**src/rtl/mem_access_ctrl.sv**
```systemverilog
// mem_access_ctrl: load/store and program-counter controller.
// Accepts one operation per handshake. ALU and ADR ops write back in a
// single cycle. LDR/STR ops issue a memory request and wait for mem_ack,
// giving up after TIMEOUT cycles. The PC advances by PC_STEP on every
// completed operation.
module mem_access_ctrl #(
    parameter int unsigned DATA_W  = 32,
    parameter int unsigned ADDR_W  = 8,
    parameter int unsigned PC_STEP = 1,
    parameter int unsigned TIMEOUT = 15
) (
    input  logic              Clk,
    input  logic              Reset,
    input  logic              op_valid,
    output logic              op_ready,
    input  logic [3:0]        op_code,
    input  logic [DATA_W-1:0] SR1,
    input  logic [DATA_W-1:0] SR2,
    input  logic [DATA_W-1:0] alu_result,
    output logic              mem_req,
    output logic              mem_we,
    output logic [ADDR_W-1:0] mem_addr,
    output logic [DATA_W-1:0] mem_wdata,
    input  logic [DATA_W-1:0] mem_rdata,
    input  logic              mem_ack,
    output logic [DATA_W-1:0] reg_data,
    output logic              reg_we,
    output logic [ADDR_W-1:0] pc,
    output logic              err
);

    localparam logic [3:0] OP_LDR = 4'b1101;
    localparam logic [3:0] OP_STR = 4'b1110;
    localparam logic [3:0] OP_ADR = 4'b1100;

    // Wait counter only needs to reach TIMEOUT-1.
    localparam int unsigned CNT_W = (TIMEOUT > 1) ? $clog2(TIMEOUT) : 1;
    localparam logic [CNT_W-1:0] CNT_LAST = CNT_W'(TIMEOUT - 1);
    localparam logic [ADDR_W-1:0] PC_INC  = ADDR_W'(PC_STEP);

    typedef enum logic {
        ST_IDLE = 1'b0,
        ST_MEM  = 1'b1
    } state_t;

    state_t           state;
    logic [CNT_W-1:0] wait_cnt;
    logic             accept;
    logic             is_mem_op;

    // Upper address-source bits are not used when DATA_W exceeds ADDR_W.
    if (DATA_W > ADDR_W) begin : g_sr1_hi
        logic unused_sr1_hi;
        assign unused_sr1_hi = ^SR1[DATA_W-1:ADDR_W];
    end

    // Handshake: ready only in IDLE and never while reset is asserted.
    always_comb begin
        op_ready  = (state == ST_IDLE) && Reset;
        accept    = op_valid && op_ready;
        is_mem_op = (op_code == OP_LDR) || (op_code == OP_STR);
    end

    // Control FSM with all outputs registered; reg_we self-clears each cycle.
    always_ff @(posedge Clk) begin
        if (!Reset) begin
            state     <= ST_IDLE;
            wait_cnt  <= '0;
            pc        <= '0;
            mem_addr  <= '0;
            mem_wdata <= '0;
            reg_data  <= '0;
            mem_req   <= 1'b0;
            mem_we    <= 1'b0;
            reg_we    <= 1'b0;
            err       <= 1'b0;
        end else begin
            reg_we <= 1'b0;
            case (state)
                ST_IDLE: begin
                    if (accept) begin
                        if (is_mem_op) begin
                            mem_req  <= 1'b1;
                            mem_addr <= SR1[ADDR_W-1:0];
                            mem_we   <= (op_code == OP_STR);
                            if (op_code == OP_STR) begin
                                mem_wdata <= SR2;
                            end
                            wait_cnt <= '0;
                            state    <= ST_MEM;
                        end else begin
                            reg_data <= (op_code == OP_ADR) ? SR1 : alu_result;
                            reg_we   <= 1'b1;
                            pc       <= pc + PC_INC;
                        end
                    end
                end
                ST_MEM: begin
                    if (mem_ack) begin
                        mem_req <= 1'b0;
                        pc      <= pc + PC_INC;
                        // mem_we is held from accept, so it identifies LDR here.
                        if (!mem_we) begin
                            reg_data <= mem_rdata;
                            reg_we   <= 1'b1;
                        end
                        state <= ST_IDLE;
                    end else if (wait_cnt == CNT_LAST) begin
                        mem_req <= 1'b0;
                        err     <= 1'b1;
                        state   <= ST_IDLE;
                    end else begin
                        wait_cnt <= wait_cnt + CNT_W'(1);
                    end
                end
                default: begin
                    state <= ST_IDLE;
                end
            endcase
        end
    end

endmodule

```
**config.mk**
```make
export PLATFORM = ihp-sg13g2
export DESIGN_NAME = mem_access_ctrl
export DESIGN_NICKNAME = d
export VERILOG_FILES = /design/src/rtl/mem_access_ctrl.sv
export SDC_FILE = /design/constraint.sdc
export NUM_CORES = 1
export LEC_CHECK = 0
export BUFFER_PORTS_ARGS = -buffer_cell sg13g2_buf_4
export CAP_MARGIN = 20
export CORE_MARGIN = 18
export CORE_UTILIZATION = 45
export DETAILED_ROUTE_END_ITERATION = 8
export PLACE_DENSITY = 0.76
export SLEW_MARGIN = 5
export SYNTH_ARGS = -nofsm -noshare
export SYNTH_HDL_FRONTEND = slang
export SYNTH_SLANG_ARGS = --single-unit
```
**constraint.sdc**
```tcl
create_clock -name Clk -period 1.6 [get_ports Clk]
set_clock_uncertainty 0.1 [all_clocks]
set_input_delay 0.16 -clock Clk [delete_from_list [all_inputs] [get_ports Clk]]
set_output_delay 0.16 -clock Clk [all_outputs]
set_load 0.005 [all_outputs]
```
==> flow_summary.json, run 1 <==
{
  "die_x_um": 178.2,
  "cts_buffer_depth": 2,
  "clkSlewWorstSetupHoldPaths_ps": 30,
  "max_freq_mhz": 658.8,
  "nNetsFinal": 1103,
  "fin_util_pct": 72.51,
  "tap_cells": 0,
  "arrival_ps": 1560,
  "reg2reg_from": "state",
  "wire_per_inst_um": 26.58,
  "reg2reg_slack_ps": 190,
  "die_y_um": 178.2,
  "place_area_mm2": 0.01290,
  "fin_area_mm2": 0.01436,
  "grtUsageTotal_pct": 10.98,
  "worstSetupEndpoint": "mem_wdata[10]",
  "vias": 5296,
  "post_cts.repair.setup_buffers": 0,
  "synth_warnings": 1,
  "hpwl_um": 20440,
  "finalSetupViolations": 0,
  "required_ps": 1640,
  "via_per_inst": 5.449,
  "route.detailed.drc": 0,
  "netlist_top_cells_area": "dfrbpq_1, nand2b_1, nand3_1, o21ai_1, or4_1",
  "drive_gt1_share_pct": 26.65,
  "hold_ws_ps": 25.52,
  "synthCells": 570,
  "ff2ff_path_depth": 6,
  "hp-class": "in -> reg",
  "violations": "max-fanout violations",
  "detail_route.iter0.violations": 277,
  "syn_area_per_cell_um2": 15.96,
  "post_cts_resized": 0,
  "antenna_found_initial": 0,
  "yosys.cell_types.count": 32,
  "startpoint": "Reset",
  "path_class": "in -> reg",
  "overflow": 0,
  "cts-root-buf": "buf_8",
  "diodes": 0,
  "end_kind": "flip-flop",
  "ys_ff_latch": 89,
  "max_slew_margin_pct": 88.85,
  "ant_nets": 0,
  "setup_tns_ps": 0,
  "die_area_mm2": 0.03175,
  "synth_top_area_cell": "dfrbpq_1",
  "synthTopCellsByCount": "dfrbpq_1, nand2b_1, nand3_1",
  "grt_max_degree": 17,
  "wirelength_um": 25840,
  "fin_crit_ps": 1518,
  "synth.most_common_cell": "dfrbpq_1",
  "path_max_fanout": 7,
  "worst_slew_pin_slew_ps": 279.5,
  "ys_seq_area_share_pct": 47.93,
  "std_cell_rows": 37,
  "finalCritPeriodShare_pct": 94.87,
  "leakagePower_nw": 474.7,
  "finalMaxSlewViolations": 0,
  "cts_made_buffers": 17,
  "grt_pass1_wl_um": 38530,
  "core-area_mm2": 0.01980,
  "rr_endpoint": "mem_wdata[10]",
  "synth_top_area_share_pct": 47.93,
  "cts_tree": "built",
  "initial_core_util_pct": 45.94,
  "startpoint_type": "primary input",
  "rsz0062_at_grt": "false",
  "cts_max_level": 4,
  "synthesis.area_mm2": 0.009097,
  "portBuffers": 220,
  "clk_latency_ps": 290,
  "drv_fanout": 1,
  "clkSinkCount": 89,
  "cap_violations": 0,
  "finalHoldViolations": 0,
  "syn_to_final_growth_pct": 57.86,
  "firstDrtPassIters": 6,
  "place_congestion": 0.6169,
  "num_io_pins": 221,
  "peakVddDrop_v": 0.005838,
  "grt_pass1_vias": 5400,
  "synthFlopType": "dfrbpq_1",
  "status": "complete, but fails checks",
  "p_per_area_mw_per_mm2": 416.7
}
==> per-stage QoR <==
stage	power, W	cells	setup slack (ps)
6_report	0.005984	972	82.07
2_1_floorplan	0.003387	658	534.9
5_1_grt	0.006170	972	23.09
4_1_cts	0.006001	972	181.2
3_5_place_dp	0.003729	907	176.4
3_3_place_gp	0.003717	906	251.8
==> per-layer routing <==
| layer | wire, um | share of wire [%] | up-vias | GRT usage, % |
|---|---|---|---|---|
| Metal5 | 0 | 0 | - | 0 |
| Metal1 | - | - | 2745 | - |
| Metal2 | 14500 | 56 | 2425 | 29.34 |
| Metal3 | 10630 | 41 | 126 | 16.07 |
| Metal4 | 711 | 2.8 | 0 | 0 |
==> layout by cell type (no fill, tap or decap), types with 16 or more instances in the layout <==
cell type      netlist  final
tiehi                1     89
nand3_1             67     67
buf_16               0     16
a21oi_1             45     45
or4_1               32     32
buf_1               22     72
buf_4                7    220
nand2b_1            74     74
o21ai_1             65     65
dfrbpq_1            89     89
nor2_1              46     46
nand2_1             45     45
dlygate4sd3_1        0     41
==> repair_timing <==
action                     in CTS  in global routing
hold endpoints to repair       42                  0
setup endpoints to repair       0                  0
hold buffers                   41                  0
==> state kept, by name, indices dropped and copies added, names as in the netlist <==
signal	flops
reg_data	32
err	1
wait_cnt	4
mem_we	1
pc	8
mem_addr	8
state	1
mem_wdata	32
reg_we	1
mem_req	1
==> how the worst min path moves through the flow <==
| stage | endpoint | slack (ps) | from | cells after the start |
|---|---|---|---|---|
| 5_1_grt | reg_data[6] | 20 | mem_rdata[6] | 4 |
| 4_1_cts | reg_data[14] | 10 | mem_rdata[14] | 4 |
| 3_3_place_gp | reg_data[15] | 180 | reg_data[15] | 2 |
| 3_5_place_dp | reg_data[21] | 190 | reg_data[21] | 2 |
| 6_report | reg_data[14] | 30 | mem_rdata[14] | 4 |
| 2_1_floorplan | mem_addr[4] | 160 | SR1[4] | 2 |
==> logic make-up (layout without fill, tap and decap cells) <==
family          count (synthesis)  after routing  share of synthesized area, %
mux                             7              7                         1.396
simple gates                  294            294                         30.00
flops                          89             89                         47.93
xor+xnor                        4              4                        0.6382
compound gates                118            118                         12.21
other cells                     1             89                       0.07978
buf+inv                        57            371                         7.758
==> cell type report <==
type / instances / area [um^2]
sequential: 89 / 4360
fill: 883 / 5443
inverter: 4 / 23.59
clock buffer: 17 / 749.3
tie: 89 / 645.9
clock inverter: 7 / 38.10
multi-input combinational: 423 / 4024
timing repair buffer: 343 / 4520
==> report_power, final <==
group / switching (W) / internal, W / total, W
sequential: 0.0000373 / 0.00312 / 0.00315
combinational: 0.000248 / 0.000376 / 0.000624
clock: 0.000699 / 0.00151 / 0.00221
total: 0.000984 / 0.00500 / 0.00598
==> critical path, stage by stage <==
cell           delay [ps]
dlygate4sd3_1         350
buf_4                 100
nand3b_1              140
nor3_2                260
buf_2                 170
buf_1                 150
nand2_1                80
a21oi_1               150
No activity file was read; power rests on OpenSTA's default activity.
==> run 2, diff against run 1 <==
Settings changed: CORE_UTILIZATION 45 to 50, PLACE_DENSITY 0.76 to 0.84.
==> run 2 against run 1 <==
Effect of this change: sequential cell count did not move; non-clock buffer count grew 35; the run still ends with max-fanout violations unresolved; largest cell class unchanged; hold slack lost 14 ps; critical endpoint is now reg_data[19]; final cell count increased by 3.6%; combinational power increased by 11%; highest routed layer unchanged; clock power decreased by 38%; setup slack improved by 41 ps.
==> flow_summary.json, run 2 (synthesis gave the netlist of run 1 again) <==
{
  "status": "complete, but fails checks",
  "violations": "max-fanout violations",
  "die_y_um": 170.9,
  "via_per_inst": 5.616,
  "core-area_mm2": 0.01778,
  "fillers": 661,
  "route.detailed.drc": 0,
  "grt_max_degree": 17,
  "leakagePower_nw": 344.5,
  "grt_pass1_wl_um": 41320,
  "path_class": "reg -> reg",
  "portBuffers": 220,
  "peakVddDrop_v": 0.003707,
  "ant_nets": 0,
  "instances_no_fill": 1007,
  "finalCritPeriodShare_pct": 92.28,
  "grt_pass1_vias": 5630,
  "wire_per_inst_um": 27.54,
  "drive_gt1_share_pct": 25.42,
  "hpwl_um": 20580,
  "cts-root-buf": "buf_4",
  "max_freq_mhz": 677.3,
  "placed_cells": 906,
  "cap_violations": 0,
  "hp-class": "in -> reg",
  "nNetsFinal": 1138,
  "std_cell_rows": 35,
  "reg_top3": "mem_wdata (32), reg_data (32)",
  "power_frac_seq_pct": 60.5,
  "multi_input_area_mm2": 0.004024,
  "place_congestion": 0.6300,
  "grt_use_metal3_pct": 17.53,
  "clk_latency_ps": 340,
  "fin_crit_ps": 1477,
  "cts_max_level": 4,
  "internal_power_w": 0.004299,
  "regArea_mm2": 0.004360,
  "final_cell_mix": "buf_4, dfrbpq_1, tiehi",
  "drv_fanout": 1,
  "detail_route.iter0.violations": 396,
  "cts_made_buffers": 17,
  "required_ps": 1710,
  "p_comb_share_pct": 13.3,
  "arrival_ps": 1580,
  "worst_slew_pin_slew_ps": 230.8,
  "layout.cells.most_common": "buf_4",
  "use_metal2_pct": 35.11,
  "finalHoldViolations": 0,
  "path_max_fanout": 8,
  "use_metal4_pct": 0.7835,
  "grtUsageTotal_pct": 12.82,
  "initial_core_util_pct": 51.16,
  "cts_buffer_depth": 2,
  "end_kind": "flip-flop",
  "die_x_um": 170.9,
  "finalMaxSlewViolations": 0,
  "overflow": 0,
  "p_sw_w": 0.0008984,
  "busiest_layer": "Metal2",
  "clkSlewWorstSetupHoldPaths_ps": 30,
  "syn_to_final_growth_pct": 59.99,
  "clock_power_share_pct": 26.1,
  "rsz0062_at_grt": "false",
  "diodes": 0,
  "clkSinkCount": 89,
  "vias": 5655,
  "wirelength_um": 27730,
  "p_per_area_mw_per_mm2": 357.1,
  "tap_cells": 0,
  "max_slew_margin_pct": 90.80,
  "cts_tree": "built",
  "finalSetupViolations": 0,
  "firstDrtPassIters": 4,
  "num_io_pins": 221,
  "die_area_mm2": 0.02920,
  "post_cts.repair.setup_buffers": 0,
  "setup_tns_ps": 0,
  "antenna_found_initial": 0,
  "netSwitchingFraction_pct": 17.29,
  "startpoint_type": "flip-flop"
}
run 2: cell types whose count changed in the layout (fill, tap and decap cells not counted):
cell / change
buf_16: -16
buf_8: +13
buf_1: +2
buf_2: -2
dlygate4sd3_1: +36
buf_4: +2
run 2: power groups by stage:
stage          logic (W)  clock network [W]  registers (W)
3_3_place_gp    0.000540                  0        0.00317
6_report        0.000693            0.00136        0.00315
2_1_floorplan   0.000220                  0        0.00317
5_1_grt         0.000744            0.00147        0.00315
3_5_place_dp    0.000551                  0        0.00318
4_1_cts         0.000668            0.00137        0.00314
run 2: through the flow:
stage               power (W)  worst slack (ps)  hold slack [ps]  util [%]  cell area (um^2)
floorplan            0.003387             534.9            163.3         -              9736
global placement     0.003713             254.7            181.5     72.36             12870
detailed placement   0.003729             191.3            184.4     72.36             12870
CTS                  0.005185             127.3           0.3870     81.39             14470
global route         0.005362             20.21            5.634     81.86             14560
finish               0.005198             123.5            11.39     81.86             14560
run 2: area by class of cell:
class | instances | share of cell area [%]
clock inverter | 7 | 0.2618
sequential | 89 | 29.96
tie | 89 | 4.438
timing repair buffer | 378 | 34.84
inverter | 4 | 0.1621
clock buffer | 17 | 2.693
multi-input combinational | 423 | 27.65
run 2: final timing paths:
kind	startpoint	end	slack [ps]	cells after the start
min	mem_rdata[3]	reg_data[3]	10	4
min reg2reg	reg_data[29]	reg_data[29]	190	2
max reg2reg	state	reg_data[19]	120	7
max	state	reg_data[19]	120	7
run 2: routing by layer:
layer	routed length [um]	up-vias
Metal2	15310	2628
Metal3	10770	216
Metal5	0	-
Metal1	-	2811
Metal4	1657	0
run 2: repair_timing:
action | in CTS | in global routing
endpoints found under the setup margin | 0 | 1
endpoints found under the hold margin | 70 | 5
hold buffers | 72 | 5
resized for setup | 0 | 1
run 2: worst max-delay path: stages, from the launching register on:
cell,delay (ps)
dfrbpq_1,270
buf_2,170
buf_1,140
nor2_1,70
o21ai_1,50
nand3_1,70
dlygate4sd3_1,400
o21ai_1,90
==> run 3, diff against run 2 <==
Settings changed: CORE_UTILIZATION 50 to 35, PLACE_DENSITY 0.84 to 0.62.
==> run 3 against run 2 <==
Effect of this change: clock power increased by 61%; critical path depth increased by 1; setup slack better by 56 ps; die area grew 33%; core utilization shrank 26 points; combinational power decreased by 9.7%; maximum frequency is 4.0% higher; critical path type is now in -> reg; total power up 15%; the flow still finishes with violations (max-fanout violations); register-to-register slack better by 60 ps; sequential share of layout area up 0.56 points; clock-buffer cell count stayed put.
==> flow_summary.json, run 3 (synthesis gave the netlist of run 1 again) <==
{
  "violations": "max-fanout violations",
  "place_area_mm2": 0.01283,
  "portBuffers": 220,
  "hold_path_depth": 4,
  "antenna_found_initial": 0,
  "fin_area_mm2": 0.01429,
  "path_max_fanout": 8,
  "p_per_area_mw_per_mm2": 417.7,
  "hold_start": "mem_rdata[7]",
  "clkSinkCount": 89,
  "place_congestion": 0.6440,
  "netSwitchingFraction_pct": 16.26,
  "internal_power_w": 0.004996,
  "clk_latency_ps": 300,
  "via_per_inst": 5.270,
  "p_comb_share_pct": 10.5,
  "rsz0062_at_grt": "false",
  "cap_violations": 0,
  "hpwl_um": 21590,
  "post_cts_resized": 0,
  "cts_made_buffers": 17,
  "wire_per_inst_um": 26.78,
  "nNetsFinal": 1100,
  "cts_tree": "built",
  "std_cell_rows": 42,
  "arrival_ps": 1500,
  "die_x_um": 197.2,
  "route.detailed.drc": 0,
  "fin_crit_ps": 1420,
  "hp-class": "in -> reg",
  "cts-root-buf": "buf_8",
  "syn_to_final_growth_pct": 57.04,
  "reg2reg_from": "state",
  "p_sw_w": 0.0009700,
  "startpoint_type": "primary input",
  "die_y_um": 197.2,
  "finalPower_w": 0.005967,
  "end_kind": "flip-flop",
  "finalCritPeriodShare_pct": 88.77,
  "reg2reg_slack_ps": 180,
  "fin_util_pct": 55.96,
  "setup_tns_ps": 0,
  "cts_max_level": 4,
  "tap_cells": 0,
  "finalSetupViolations": 0,
  "ant_nets": 0,
  "finalHoldViolations": 0,
  "reg_top3": "mem_wdata (32), reg_data (32)",
  "die_area_mm2": 0.03890,
  "fillers": 1399,
  "core-area_mm2": 0.02553,
  "rr_endpoint": "reg_data[17]",
  "peakVddDrop_v": 0.005622,
  "diodes": 0,
  "wirelength_um": 25950,
  "grt_max_degree": 17,
  "finalMaxSlewViolations": 0,
  "cts_buffer_depth": 2,
  "startpoint": "Reset",
  "required_ps": 1680,
  "drv_fanout": 1,
  "clkSlewWorstSetupHoldPaths_ps": 30,
  "vias": 5107,
  "ff2ff_path_depth": 7,
  "max_slew_margin_pct": 91.42,
  "hold-path-endpoint": "reg_data[7]",
  "status": "complete, but fails checks",
  "final_cell_mix": "buf_4, dfrbpq_1, tiehi",
  "grt_pass1_vias": 5417,
  "detail_route.iter0.violations": 236,
  "power_frac_seq_pct": 52.8,
  "grtUsageTotal_pct": 8.919,
  "cts_hold_buf": 41,
  "max_freq_mhz": 704.1,
  "firstDrtPassIters": 4,
  "drive_gt1_share_pct": 25.90,
  "grt_pass1_wl_um": 38940,
  "overflow": 0,
  "path_class": "in -> reg",
  "layout.cells.most_common": "buf_4",
  "initial_core_util_pct": 35.64,
  "worst_slew_pin_slew_ps": 215.2,
  "hold_ws_ps": 28.90,
  "leakagePower_nw": 818.8,
  "post_cts.repair.setup_buffers": 0,
  "clock_power_share_pct": 36.7,
  "num_io_pins": 221
}
## run 3: changes by cell type in the layout (fill, tap and decap cells not counted), sizes merged
cell	change
dlygate4sd3	-36
buf	-2
## run 3: power groups by stage
stage,Clock [W],Combinational [W],Sequential (W)
2_1_floorplan,0,0.000220,0.00317
3_3_place_gp,0,0.000553,0.00318
3_5_place_dp,0,0.000558,0.00318
4_1_cts,0.00223,0.000625,0.00315
5_1_grt,0.00231,0.000682,0.00316
6_report,0.00219,0.000626,0.00315
## run 3: stage by stage
| stage | setup slack [ps] | cells |
|---|---|---|
| 5_1_grt | 50.59 | 969 |
| 3_5_place_dp | 174.2 | 904 |
| 6_report | 179.7 | 969 |
| 4_1_cts | 199.9 | 969 |
| 3_3_place_gp | 217.7 | 904 |
| 2_1_floorplan | 534.9 | 658 |
## run 3: routing by layer
layer   wire, um  track usage (%)  part of all wire (%)  up-vias
Metal3     11750            14.30                    45       88
Metal1         -                -                     -     2735
Metal2     13630            22.25                    53     2284
Metal4       571                0                   2.2        0
Metal5         0                0                     0        -
## run 3: cell type report
| cell class | instances | area, um^2 | share of cell area, % |
|---|---|---|---|
| repair buffers | 340 | 4445 | 31.12 |
| flip-flops and latches | 89 | 4360 | 30.52 |
| multi-input cells | 423 | 4024 | 28.17 |
| clock buffers | 17 | 749.3 | 5.245 |
| tie cells | 89 | 645.9 | 4.521 |
| clock inverters | 7 | 38.10 | 0.2667 |
| inverters | 4 | 23.59 | 0.1651 |
## run 3: how the worst max path moves through the flow
stage	to	slack [ps]	cells past startpoint
floorplan	pc[7]	530	6
global placement	mem_wdata[14]	220	7
detailed placement	mem_wdata[10]	170	7
CTS	reg_data[17]	200	7
global route	reg_data[15]	50	7
finish	pc[4]	180	8
## run 3: worst max-delay path, cell delays in order
cell,delay (ps)
dlygate4sd3_1,370
buf_4,90
buf_1,140
inv_2,130
buf_1,200
buf_1,210
nor2_1,70
mux2_1,120
